## config.mk

```make
export PLATFORM = asap7
export DESIGN_NAME = ps2_scancode_ctrl
export DESIGN_NICKNAME = d
export VERILOG_FILES = /design/src/rtl/ps2_scancode_ctrl.sv
export SDC_FILE = /design/constraint.sdc
export NUM_CORES = 1
export LEC_CHECK = 0
export BUFFER_PORTS_ARGS = -buffer_cell BUFx2_ASAP7_75t_R
export CAP_MARGIN = 10
export CELL_PAD_IN_SITES_DETAIL_PLACEMENT = 1
export CELL_PAD_IN_SITES_GLOBAL_PLACEMENT = 2
export CORE_ASPECT_RATIO = 1.5
export CORE_MARGIN = 2
export CORE_UTILIZATION = 40
export CORNER = WC
export CTS_CLUSTER_SIZE = 28
export DETAILED_ROUTE_END_ITERATION = 16
export PLACE_DENSITY_LB_ADDON = 0.1
export SLEW_MARGIN = 20
export SYNTH_ARGS = -nofsm -noshare
export SYNTH_HDL_FRONTEND = slang
export SYNTH_SLANG_ARGS = --single-unit
```

## constraint.sdc

```tcl
# times in ps, capacitances in fF
create_clock -name clock -period 2020 [get_ports clock]
set_input_delay 202 -clock clock [delete_from_list [all_inputs] [get_ports clock]]
set_output_delay 202 -clock clock [all_outputs]
set_load 3 [all_outputs]
```

## src/rtl/ps2_scancode_ctrl.sv

```systemverilog
// rtl/ps2_scancode_ctrl.sv - PS/2 Set-2 prefix sequencer with FWFT event FIFO and status reporting.
// Optional build macro PS2_SEQ_TIMEOUT_EN adds a prefix-to-code timeout.
module ps2_scancode_ctrl #(
    parameter int FIFO_DEPTH     = 8,
    parameter int TIMEOUT_CYCLES = 50000
) (
    input  logic                          clock,
    input  logic                          reset,
    input  logic                          rx_valid,
    input  logic [7:0]                    rx_data,
    output logic                          ev_valid,
    input  logic                          ev_ready,
    output logic                          ev_ext,
    output logic                          ev_brk,
    output logic [7:0]                    ev_code,
    output logic [$clog2(FIFO_DEPTH):0]   fifo_count,
    output logic                          status_valid,
    output logic [7:0]                    status_byte,
    output logic                          overflow,
    output logic                          proto_err,
    input  logic                          clear_status
);
    localparam int AW = $clog2(FIFO_DEPTH);
    localparam int CW = AW + 1;

    typedef enum logic [1:0] {IDLE, GOT_E0, GOT_F0, GOT_E0F0} state_t;

    state_t          state_q, state_d, cur_state;
    logic            rx_valid_q, rx_valid_d;
    logic [9:0]      mem_q [FIFO_DEPTH];
    logic [9:0]      mem_d [FIFO_DEPTH];
    logic [AW-1:0]   wr_ptr_q, wr_ptr_d, rd_ptr_q, rd_ptr_d;
    logic [CW-1:0]   count_q, count_d;
    logic            status_valid_q, status_valid_d;
    logic [7:0]      status_byte_q, status_byte_d;
    logic            overflow_q, overflow_d;
    logic            proto_err_q, proto_err_d;

    logic            rise, is_pfx, is_sts, is_key, timeout;
    logic            push, do_push, pop, full, err_set, sts_pulse;
    logic [9:0]      push_data, head;

    assign rise   = rx_valid & ~rx_valid_q;
    assign is_pfx = (rx_data == 8'hE0) || (rx_data == 8'hF0);
    assign is_sts = (rx_data == 8'hAA) || (rx_data == 8'hFA) || (rx_data == 8'hEE) ||
                    (rx_data == 8'hFE) || (rx_data == 8'h00) || (rx_data == 8'hFF);
    assign is_key = ~is_pfx & ~is_sts;

`ifdef PS2_SEQ_TIMEOUT_EN
    localparam int TW = $clog2(TIMEOUT_CYCLES + 1);
    logic [TW-1:0] tmo_cnt_q, tmo_cnt_d;

    assign timeout = (state_q != IDLE) && (tmo_cnt_q == TW'(TIMEOUT_CYCLES - 1));

    always_comb begin
        tmo_cnt_d = tmo_cnt_q + TW'(1);
        if (state_d == IDLE || rise) begin
            tmo_cnt_d = '0;
        end
    end

    always_ff @(posedge clock or posedge reset) begin
        if (reset) begin
            tmo_cnt_q <= '0;
        end else begin
            tmo_cnt_q <= tmo_cnt_d;
        end
    end
`else
    localparam int unused_timeout_cycles = TIMEOUT_CYCLES;
    assign timeout = 1'b0;
`endif

    // A timeout in the same cycle as a rise makes the byte start from IDLE.
    assign cur_state = timeout ? IDLE : state_q;

    always_comb begin
        state_d   = cur_state;
        push      = 1'b0;
        push_data = 10'd0;
        err_set   = timeout;
        sts_pulse = 1'b0;
        if (rise) begin
            sts_pulse = is_sts;
            case (cur_state)
                IDLE: begin
                    if (rx_data == 8'hE0) begin
                        state_d = GOT_E0;
                    end else if (rx_data == 8'hF0) begin
                        state_d = GOT_F0;
                    end else if (is_key) begin
                        push      = 1'b1;
                        push_data = {2'b00, rx_data};
                    end
                end
                GOT_E0: begin
                    if (rx_data == 8'hF0) begin
                        state_d = GOT_E0F0;
                    end else if (rx_data == 8'hE0) begin
                        state_d = GOT_E0;
                    end else if (is_key) begin
                        push      = 1'b1;
                        push_data = {2'b10, rx_data};
                        state_d   = IDLE;
                    end else begin
                        err_set = 1'b1;
                        state_d = IDLE;
                    end
                end
                GOT_F0: begin
                    state_d = IDLE;
                    if (is_key) begin
                        push      = 1'b1;
                        push_data = {2'b01, rx_data};
                    end else begin
                        err_set = 1'b1;
                    end
                end
                default: begin
                    state_d = IDLE;
                    if (is_key) begin
                        push      = 1'b1;
                        push_data = {2'b11, rx_data};
                    end else begin
                        err_set = 1'b1;
                    end
                end
            endcase
        end
    end

    assign full    = (count_q == CW'(FIFO_DEPTH));
    assign pop     = ev_valid & ev_ready;
    assign do_push = push & (~full | pop);

    always_comb begin
        rx_valid_d     = rx_valid;
        mem_d          = mem_q;
        wr_ptr_d       = wr_ptr_q;
        rd_ptr_d       = rd_ptr_q;
        count_d        = count_q + CW'(do_push) - CW'(pop);
        status_valid_d = sts_pulse;
        status_byte_d  = sts_pulse ? rx_data : status_byte_q;
        overflow_d     = (push & full & ~pop) | (overflow_q & ~clear_status);
        proto_err_d    = err_set | (proto_err_q & ~clear_status);
        if (do_push) begin
            mem_d[wr_ptr_q] = push_data;
            wr_ptr_d        = wr_ptr_q + AW'(1);
        end
        if (pop) begin
            rd_ptr_d = rd_ptr_q + AW'(1);
        end
    end

    always_ff @(posedge clock or posedge reset) begin
        if (reset) begin
            state_q        <= IDLE;
            rx_valid_q     <= 1'b1;
            for (int i = 0; i < FIFO_DEPTH; i++) begin
                mem_q[i] <= 10'd0;
            end
            wr_ptr_q       <= '0;
            rd_ptr_q       <= '0;
            count_q        <= '0;
            status_valid_q <= 1'b0;
            status_byte_q  <= 8'd0;
            overflow_q     <= 1'b0;
            proto_err_q    <= 1'b0;
        end else begin
            state_q        <= state_d;
            rx_valid_q     <= rx_valid_d;
            mem_q          <= mem_d;
            wr_ptr_q       <= wr_ptr_d;
            rd_ptr_q       <= rd_ptr_d;
            count_q        <= count_d;
            status_valid_q <= status_valid_d;
            status_byte_q  <= status_byte_d;
            overflow_q     <= overflow_d;
            proto_err_q    <= proto_err_d;
        end
    end

    assign ev_valid     = (count_q != '0);
    assign head         = mem_q[rd_ptr_q];
    assign ev_ext       = ev_valid & head[9];
    assign ev_brk       = ev_valid & head[8];
    assign ev_code      = ev_valid ? head[7:0] : 8'd0;
    assign fifo_count   = count_q;
    assign status_valid = status_valid_q;
    assign status_byte  = status_byte_q;
    assign overflow     = overflow_q;
    assign proto_err    = proto_err_q;

endmodule

```

Word-level counts from Yosys, hierarchy flattened
Cells that the tools add are included.
{"block": "word_totals", "regBits": 104, "elab_cells": 103}
{"block": "classes", "n_addsub": 4, "n_lt_le_gt_ge": 3, "eq_ne": 11, "mux": 36, "bitwise_logic": 21, "n_reduce_logical": 11}
{"op": "$bwmux W80", "count": 1}
{"op": "$mux W10", "count": 8}
{"op": "$eq A8 B8 Y1 const B", "count": 7}
{"op": "$mux W8", "count": 4}
{"op": "$bmux W10 S3", "count": 1}
{"op": "$demux W10 S3", "count": 1}
{"op": "$pmux W10 S3", "count": 1}
{"op": "$mux W1", "count": 12}
{"op": "$and A1 B1 Y1", "count": 10}
{"op": "$mux W9", "count": 1}
{"op": "$ge A4 B4 Y1 const B", "count": 2}
{"op": "$logic_not A8 Y1", "count": 1}
{"op": "$mux W2", "count": 4}
{"op": "$not A3 Y4", "count": 2}
{"op": "$add A3 B1 Y3 const B", "count": 2}
{"op": "$logic_or A1 B1 Y1", "count": 6}
{"op": "$not A1 Y1", "count": 6}
{"op": "$add A4 B1 Y4", "count": 1}
{"op": "$eq A4 B4 Y1 const B", "count": 1}
{"op": "$lt A4 B1 Y1 const B", "count": 1}
{"op": "$pmux W1 S2", "count": 2}
{"op": "$pmux W2 S2", "count": 1}
{"op": "$reduce_bool A4 Y1", "count": 1}
{"op": "$sub A4 B1 Y4", "count": 1}
{"op": "other kinds (7)", "count": 9}

Logic depth before layout (Yosys ltp)
Gate-level depths: netlist (run 1).
{"block": "depth", "word_depth": 16, "mapped_depth": 11, "ltp_nobuf": 9}

Worst setup path before layout (run 1)
OpenSTA, ideal clock, no wires.
{"block": "synth_timing", "kind": "input port to flip-flop", "startpoint": "input rx_data[4]", "endpoint": "register count_q[2], in the netlist fifo_count[2]", "setup_time_ps": 34.7, "t_arrival_ps": 654.0, "required_time_ps": 1985.3, "path_slack_ps": 1331.3, "cell_stages": 11, "cell_sequence": "BUFx6f > OA211x2 > AO21x1 > AO31x2 > BUFx6f > OR3x1 > NOR2x1 > OAI21x1 > FAx1 > XNOR2x2 > XNOR2x2"}
{"block": "synth_between", "elab_chain_len": 16, "elab_cells_between_ends": 27, "classes_between": "2 x add/sub; 7 x eq/ne; 7 x mux; 4 x bitwise; 7 x reduce/logical"}
{"item": "start: declaration", "line": "10", "rtl": "input logic [7:0] rx_data,"}
{"item": "$eq A8 B8 Y1", "line": "45", "rtl": "assign is_sts = (rx_data == 8'hAA) || (rx_data == 8'hFA) || (rx_data == 8'hEE) ||"}
{"item": "$logic_or A1 B1 Y1 (3 in a row)", "line": "45"}
{"item": "$logic_or A1 B1 Y1 (2 in a row)", "line": "46", "rtl": "(rx_data == 8'hFE) || (rx_data == 8'h00) || (rx_data == 8'hFF);"}
{"item": "$not A1 Y1", "line": "47", "rtl": "assign is_key = ~is_pfx & ~is_sts;"}
{"item": "$and A1 B1 Y1", "line": "47"}
{"item": "$mux W1"}
{"item": "$mux W1, on equally long branches", "line": "89, 99"}
{"item": "$mux W1, on equally long branches", "line": "87, 97"}
{"item": "$pmux W1 S2 *", "line": "85", "rtl": "case (cur_state)"}
{"item": "$mux W1 *", "line": "83", "rtl": "if (rise) begin"}
{"item": "$and A1 B1 Y1 *", "line": "134", "rtl": "assign do_push = push & (~full | pop);"}
{"item": "$add A4 B1 Y4 *", "line": "141", "rtl": "count_d = count_q + CW'(do_push) - CW'(pop);"}
{"item": "$sub A4 B1 Y4 *", "line": "141"}
{"item": "named net count_d[2]", "line": "33", "rtl": "logic [CW-1:0] count_q, count_d;"}
{"item": "end signal: assignment", "line": "175", "rtl": "count_q <= count_d;"}
{"item": "end: declaration", "line": "33"}
The timed path passes the listed nets; every way through them passes the cells marked *.
A chain may end at the register's enable or synchronous reset.

Worst setup path after layout (run 1)
{"block": "layout_timing", "startpoint": "register rd_ptr_q[2]", "endpoint": "output ev_code[1]"}
{"block": "layout_between", "elab_chain_len": 5}
{"item": "start: declaration", "line": "32", "rtl": "logic [AW-1:0] wr_ptr_q, wr_ptr_d, rd_ptr_q, rd_ptr_d;"}
{"item": "start signal: assignment", "line": "174", "rtl": "rd_ptr_q <= rd_ptr_d;"}
{"item": "$not A3 Y4 (implied by the code)", "line": "184", "rtl": "assign head = mem_q[rd_ptr_q];"}
{"item": "$bmux W10 S3", "line": "184"}
{"item": "$mux W10 (implied by the code) (2 in a row)", "line": "184"}
{"item": "$mux W8", "line": "187", "rtl": "assign ev_code = ev_valid ? head[7:0] : 8'd0;"}
{"item": "end: declaration", "line": "15", "rtl": "output logic [7:0] ev_code,"}
No other way between the ends. The select of a mux whose other input is x is not followed.

==> results of run 1 <==
-- cell usage in the layout, fill, tap and decap left out, types with 5 or more instances in the layout --
cell type | Yosys | routed
NAND2x1 | 126 | 126
DFFASRHQNx1 | 104 | 104
TIEHIx1 | 1 | 104
OA21x2 | 86 | 86
INVx1 | 67 | 66
BUFx2 | 28 | 47
OA211x2 | 43 | 43
AND3x1 | 23 | 23
OR3x1 | 22 | 22
AO21x1 | 10 | 10
NOR2x1 | 9 | 9
BUFx4 | 0 | 9
OAI21x1 | 8 | 8
OR5x1 | 8 | 8
AND2x2 | 6 | 6
AOI21x1 | 6 | 6
XNOR2x2 | 5 | 5
-- layout make-up --
cell class	instances	area [µm²]	share of cell area
clock inverters	4	0.335	0.00361
flip-flops and latches	104	39.4	0.424
repair buffers	51	4.27	0.0460
clock buffers	11	1.30	0.0140
multi-input cells	367	36.3	0.391
tie cells	104	4.55	0.0490
well taps	128	3.73	0.0402
inverters	67	2.97	0.0320
-- power groups by stage --
stage               logic, W  registers, W  clock network [W]
floorplan           0.000105     0.0000970                  0
global placement    0.000121     0.0000998                  0
detailed placement  0.000122      0.000100                  0
CTS                 0.000123     0.0000988          0.0000264
global route        0.000131      0.000100          0.0000278
finish              0.000124     0.0000987          0.0000261
-- cells by family (layout without fill, tap and decap cells) --
kind of cell,count (synthesis),count (layout)
buf+inv,107,133
fa+ha+maj,1,1
compound gates,157,157
flops,104,104
xor+xnor,6,6
other cells,1,104
simple gates,203,203
-- metrics by stage --
| stage | util | worst slack [ps] | std cells |
|---|---|---|---|
| 6_report | 0.463 | 1274 | 836 |
| 3_5_place_dp | 0.452 | 1271 | 819 |
| 3_3_place_gp | 0.452 | 1276 | 819 |
| 2_1_floorplan | - | 1185 | 682 |
| 4_1_cts | 0.460 | 1263 | 834 |
| 5_1_grt | 0.463 | 1241 | 836 |
-- per-layer routing --
metal  vias up  share of wire
M1        2061              -
M2        3308           0.38
M3         148           0.55
M4          26          0.061
M5           0          0.015
M6           0              0
M7           -              0
-- flip-flops by register name (all words and copies together) (netlist names) --
register / count
mem_q: 80
fifo_count: 4
rd_ptr_q: 3
rx_valid_q: 1
overflow: 1
status_byte: 8
state_q: 2
proto_err: 1
wr_ptr_q: 3
status_valid: 1
-- final timing paths --
kind / start / cells past startpoint / to
setup / recovery: rd_ptr_q[2] / 4 / ev_code[1]
hold / removal: status_byte[3] / 1 / status_byte[3]
setup reg to reg: fifo_count[0] / 8 / fifo_count[2]
hold reg to reg: status_byte[3] / 1 / status_byte[3]
max in group asynchronous: reset / 3 / mem_q[50]
min in group asynchronous: reset / 2 / fifo_count[1]
==> impl_results.md, run 1 <==
* M2 wire length at 714 µm
* Layout fillers at 1327
* Area after DPL at 90.6 µm²
* Io pins at 39
* Vias post-DR at 5543
* Post-synth top cells: NAND2x1 (126), DFFASRHQNx1 (104), OA21x2 (86), INVx1 (67), OA211x2 (43)
* First-pass GRT wire length at 2.96 mm
* Cell Chain, Critical Path: INVx1 -> OR3x1 -> AND3x1 -> BUFx2
* M4 Wirelength at 115 µm
* Placer congestion estimate at 0.551
* Hold buffer count at CTS at 0
* Worst Skew at 6.76 ps
* Leakage power at 779 nW
* Final HPWL DP at 1.29 mm
* Slowest-stage cell, CP: DFFASRHQNx1
* Ys flop type: DFFASRHQNx1
* Mapped Area at 82.0 µm²
* Yosys warning count at 1
* Seq pwr share at 0.397
* Initial Util at 0.409
* Internal at 0.000158 W
* Share of cells above drive strength 1 at 0.302
* Area fraction in compound gates after synthesis at 0.208
* Post-DRT Antenna Nets at 0
* Ant diodes at 0
* FF-to-FF setup slack at 1444 ps
* Synth Instances at 579
* Psw at 0.0000893 W
* Postcts setup bufs at 0
* Yosys cell types at 29
* Biggest area consumer among synthesized cells: DFFASRHQNx1
* Vias per std cell at 6.63
* Max Clock Freq at 1340 MHz
* Share of the synthesized area in the top cell type at 0.481
* CTS clk-pin slew, worst paths at 47 ps
* Resized cells post-CTS at 0
* Ranking of synthesized cells by area: DFFASRHQNx1 (48%), NAND2x1 (13%), OA21x2 (11%)
* CP bufs+invs at 2
* Worst path max stage delay at 166 ps
* DRC Markers at 0
* Worst-skew pair later-pin latency at 99 ps
* Crit path required time at 1818 ps
* Global route overflow at 0
* Sw Ratio at 0.359
* Core footprint at 201 µm²
* Adder-cell share of the synthesized area at 0.00249
* Routed Wire Length at 1.89 mm
* Top delay family on crit path: buffers and inverters
* M3 Track Usage GR at 0.154
* M4 usage at 0.0219
* Pre-antenna DRT Iters at 3
* Xor/xnor share of the synthesized area at 0.0117
* Fin. max-slew vios at 0
* Worst-margin pin slew at 235 ps
* Area of the die at 338 µm²
* RSZ-0062 raised after global routing: no
* Ratio of final minimum period to clock period at 0.370
* # Max-Cap Violations at 0
* Setup Crit Path Kind: flop to output port
* GRT busiest layer: M3
* Root Driver: BUFx4
* TritonCTS clock tree: built
* Sequential share of the synthesized area at 0.481
* M2 GRT Util at 0.143
* Cts bufs inserted at 9
* Final min period at 746 ps
* Vias in the first global route at 5400
* GRT Total Usage at 0.0696
* Die height at 21.5 µm
* Final Setup Violations at 0
* H-Tree Depth at 3
* Combinational group share of total power at 0.498
* Port Buffers at 38
* Clock tree buffer depth at 2
* Hold WC Path Type: flop to flop
* Yosys reg bits at 104
* Arrival time worst endpoint at 544 ps
* Post-layout net count at 718
* Worst Path Max Fanout at 11
* Largest net degree at the start of global routing at 84
* Power Total at 0.000248 W
* Ys async rst share at 1.00
* Worst setup SP type: flop
* M3 WL at 1.03 mm
* Final hold violation count at 0
* Worst IR drop on VDD at 0.000582 V
* Die width at 15.7 µm
* Clock network fraction of design power at 0.105
* Simple-gate share of the synthesized area at 0.221
* TNS Setup at 0 ps
* Hold WS at 86.8 ps
* Outcome: finished, final reports clean
* CTS Sinks at 104
* Mean routed wirelength per cell at 2.26 µm
* Main combinational cell family by area after synthesis: simple AND/OR/NAND/NOR gates
* Max_slew headroom at 0.265
* Crit end category: output port
* Final instance area at 92.9 µm²
* Rows at 64
* Area Growth Syn to Fin at 13.3%
* DRT iter0 DRCs at 150
* Power density cells at 2670 mW/mm²
* Post-Syn Area per Cell at 0.142 µm²
* Top-count cell post-synth: NAND2x1
Note: power is estimated with default switching activity, not from simulation.
==> run 2: changes to the inputs <==
Clock period 2020 ps to 780 ps, I/O delays scaled along.
==> run 2 against run 1 <==
Effect of this change:
- global-route usage barely moved
- sequential cell count did not move
- worst setup slack got worse by 1200 ps
- count of clock-buffer cells in the layout rose by 2
- sequential power rose to 2.6 times the previous value
- clock power rose to 2.8 times the previous value
- power rose to 2.6 times the previous value
- register-to-register slack got worse by 1200 ps
- worst hold slack got worse by 75 ps
- critical endpoint unchanged
- largest cell class unchanged
- largest power group unchanged
==> impl_results.md, run 2 (synthesis results as in run 1) <==
* Fin. max-slew vios at 0 (unchanged)
* Power Total at 0.000645 W (+160%)
* GRT Total Usage at 0.0692 (-0.000345)
* M2 wire length at 710 µm (-0.56%)
* Worst Path Max Fanout at 23 (+12)
* Worst setup SP type: flop
* Largest net degree at the start of global routing at 57 (-32%)
* Ant diodes at 0 (unchanged)
* Worst Setup Slack, final at 99.0 ps (-1175 ps)
* Final Setup Violations at 0 (unchanged)
* Area of the die at 338 µm² (unchanged)
* Final min period at 681 ps
* M4 usage at 0.0220 (+0.000117)
* Pre-antenna DRT Iters at 4 (+1)
* Layout fillers at 1324 (-0.23%)
* Worst Skew at 7.01 ps (+0.256 ps)
* CTS Sinks at 104 (unchanged)
* Commonest cells after routing, fill and taps aside: NAND2x1 (126), DFFASRHQNx1 (104), TIEHIx1 (104), OA21x2 (86), INVx1 (66)
* Mean routed wirelength per cell at 2.26 µm (-0.36%)
* Max_slew headroom at 0.259 (-0.00562)
* Hold WC Path Type: input port to flop
* Final hold violation count at 0 (unchanged)
* Share of cells above drive strength 1 at 0.309 (+0.00683)
* TNS Setup at 0 ps (unchanged)
* Worst-skew pair later-pin latency at 98 ps (about the same)
* Worst-margin pin slew at 237 ps (+1.80 ps)
* Vias post-DR at 5558 (+0.27%)
* Initial Util at 0.409 (unchanged)
* M3 Track Usage GR at 0.150 (-0.00460)
* Io pins at 39 (unchanged)
* Reg with most FFs: mem_q
* Outcome: finished, final reports clean
* Max Clock Freq at 1470 MHz
* DRT iter0 DRCs at 105 (-30%)
* Power density cells at 6900 mW/mm² (+160%)
* First-pass GRT wire length at 2.95 mm (-0.41%)
* Postcts setup bufs at 0 (unchanged)
* Crit path required time at 702 ps (-1116 ps)
* Largest register FFs at 80 (unchanged)
* Worst path max stage delay at 191 ps (+25 ps)
* Setup Crit Path Kind: flop to output port
* TritonCTS clock tree: built
* Post-placement cell count at 823 (+0.49%)
* Arrival time worst endpoint at 603 ps (+59 ps)
* Cell Count, Final, Fillers Out at 843 (+0.84%)
* Routed Wire Length at 1.90 mm (+0.48%)
* Area Growth Syn to Fin at 14.0%
* Port Buffers at 38 (unchanged)
* GRT busiest layer: M3
* Clock network fraction of design power at 0.112 (+0.007)
* Global route overflow at 0 (unchanged)
* M2 GRT Util at 0.146 (+0.00345)
* Leading cell type in the layout, fill and taps excluded: NAND2x1
* DRC Markers at 0 (unchanged)
* Clock tree buffer depth at 2 (unchanged)
* Ratio of final minimum period to clock period at 0.873
* Internal at 0.000412 W (+160%)
* Placement Setup Slack at 153 ps (-1118 ps)
* H-Tree Depth at 3 (unchanged)
* Combinational group share of total power at 0.485 (-0.013)
* M3 WL at 1.02 mm (-1.2%)
* Resized cells post-CTS at 0 (unchanged)
* Root Driver: BUFx4
* Die width at 15.7 µm (unchanged)
* Vias per std cell at 6.59 (-0.56%)
* Worst IR drop on VDD at 0.00127 V (+120%)
* RSZ-0062 raised after global routing: no
* Die height at 21.5 µm (unchanged)
* Vias in the first global route at 5320 (-1.5%)
* Post-layout net count at 724 (+0.84%)
* Slowest-stage cell, CP: DFFASRHQNx1
* Leakage power at 788 nW (+1.2%)
* Cts bufs inserted at 9 (unchanged)
* Rows at 64 (unchanged)
* Sw Ratio at 0.359 (about the same)
* Psw at 0.000232 W (+160%)
* # Max-Cap Violations at 0 (unchanged)
* Crit end category: output port
* CTS clk-pin slew, worst paths at 43 ps (-4 ps)
* Seq pwr share at 0.403 (+0.006)
* Cell Chain, Critical Path: BUFx5 -> NAND2x1 -> OA211x2 -> OR3x1 -> AND3x1 -> BUFx2
* Post-DRT Antenna Nets at 0 (unchanged)
* M4 Wirelength at 139 µm (+21%)
* Placer congestion estimate at 0.551 (about the same)
* Core footprint at 201 µm² (unchanged)
* Top delay family on crit path: flip-flops
* Final HPWL DP at 1.33 mm (+3.3%)
* CP bufs+invs at 2 (unchanged)
==> run 2: timing repair <==
action,CTS,global route
endpoints found under the hold margin,1,25
setup endpoints to repair,0,0
hold buffers,2,1
==> run 2: power by group through the flow <==
stage	clock, W	sequential, W	combinational (W)
finish	0.0000724	0.000260	0.000313
detailed placement	0	0.000264	0.000315
global route	0.0000772	0.000264	0.000331
global placement	0	0.000262	0.000312
floorplan	0	0.000251	0.000272
CTS	0.0000739	0.000260	0.000317
==> run 2: worst register-to-register path: cells and delay by family, from the launching register on <==
kind	cells	stage delay (ps)
adder cells (fa/ha/maj)	1	38
AO/OA/AOI/OAI	1	21
flip-flops	1	127
AND/OR/NAND/NOR	4	266
XOR/XNOR	2	106
==> run 2: through the flow <==
step | instance area [µm²] | util | hold slack (ps)
after CTS | 93.1 | 0.464 | 6.26
final | 93.5 | 0.466 | 11.4
after global routing | 93.5 | 0.466 | 4.63
after floorplan | 86.5 | - | 59.1
after global placement | 91.1 | 0.454 | 85.8
after detailed placement | 91.1 | 0.454 | 86.2
==> run 2: cell type report <==
| class | count | area (µm²) | area share |
|---|---|---|---|
| sequential | 104 | 39.4 | 0.422 |
| multi-input combinational | 367 | 36.3 | 0.389 |
| timing repair buffer | 57 | 4.61 | 0.0493 |
| tie | 104 | 4.55 | 0.0487 |
| tap | 128 | 3.73 | 0.0399 |
| inverter | 67 | 2.97 | 0.0318 |
| clock buffer | 13 | 1.60 | 0.0172 |
| clock inverter | 3 | 0.248 | 0.00265 |
==> run 2: per-layer routing <==
metal,part of all wire,vias to the layer above
M2,0.37,3241
M1,-,2074
M6,0,0
M7,0,-
M5,0.015,0
M4,0.073,32
M3,0.54,211
==> run 2: worst paths after layout <==
check	end	from	cells after the start	slack (ps)
worst max-delay path	ev_code[1]	rd_ptr_q[0]	6	99
worst min-delay path	proto_err	clear_status	3	11
worst max register to register	fifo_count[2]	fifo_count[0]	8	201
worst min register to register	status_byte[3]	status_byte[3]	1	85
max in group asynchronous	mem_q[61]	reset	5	509
min in group asynchronous	fifo_count[0]	reset	3	23
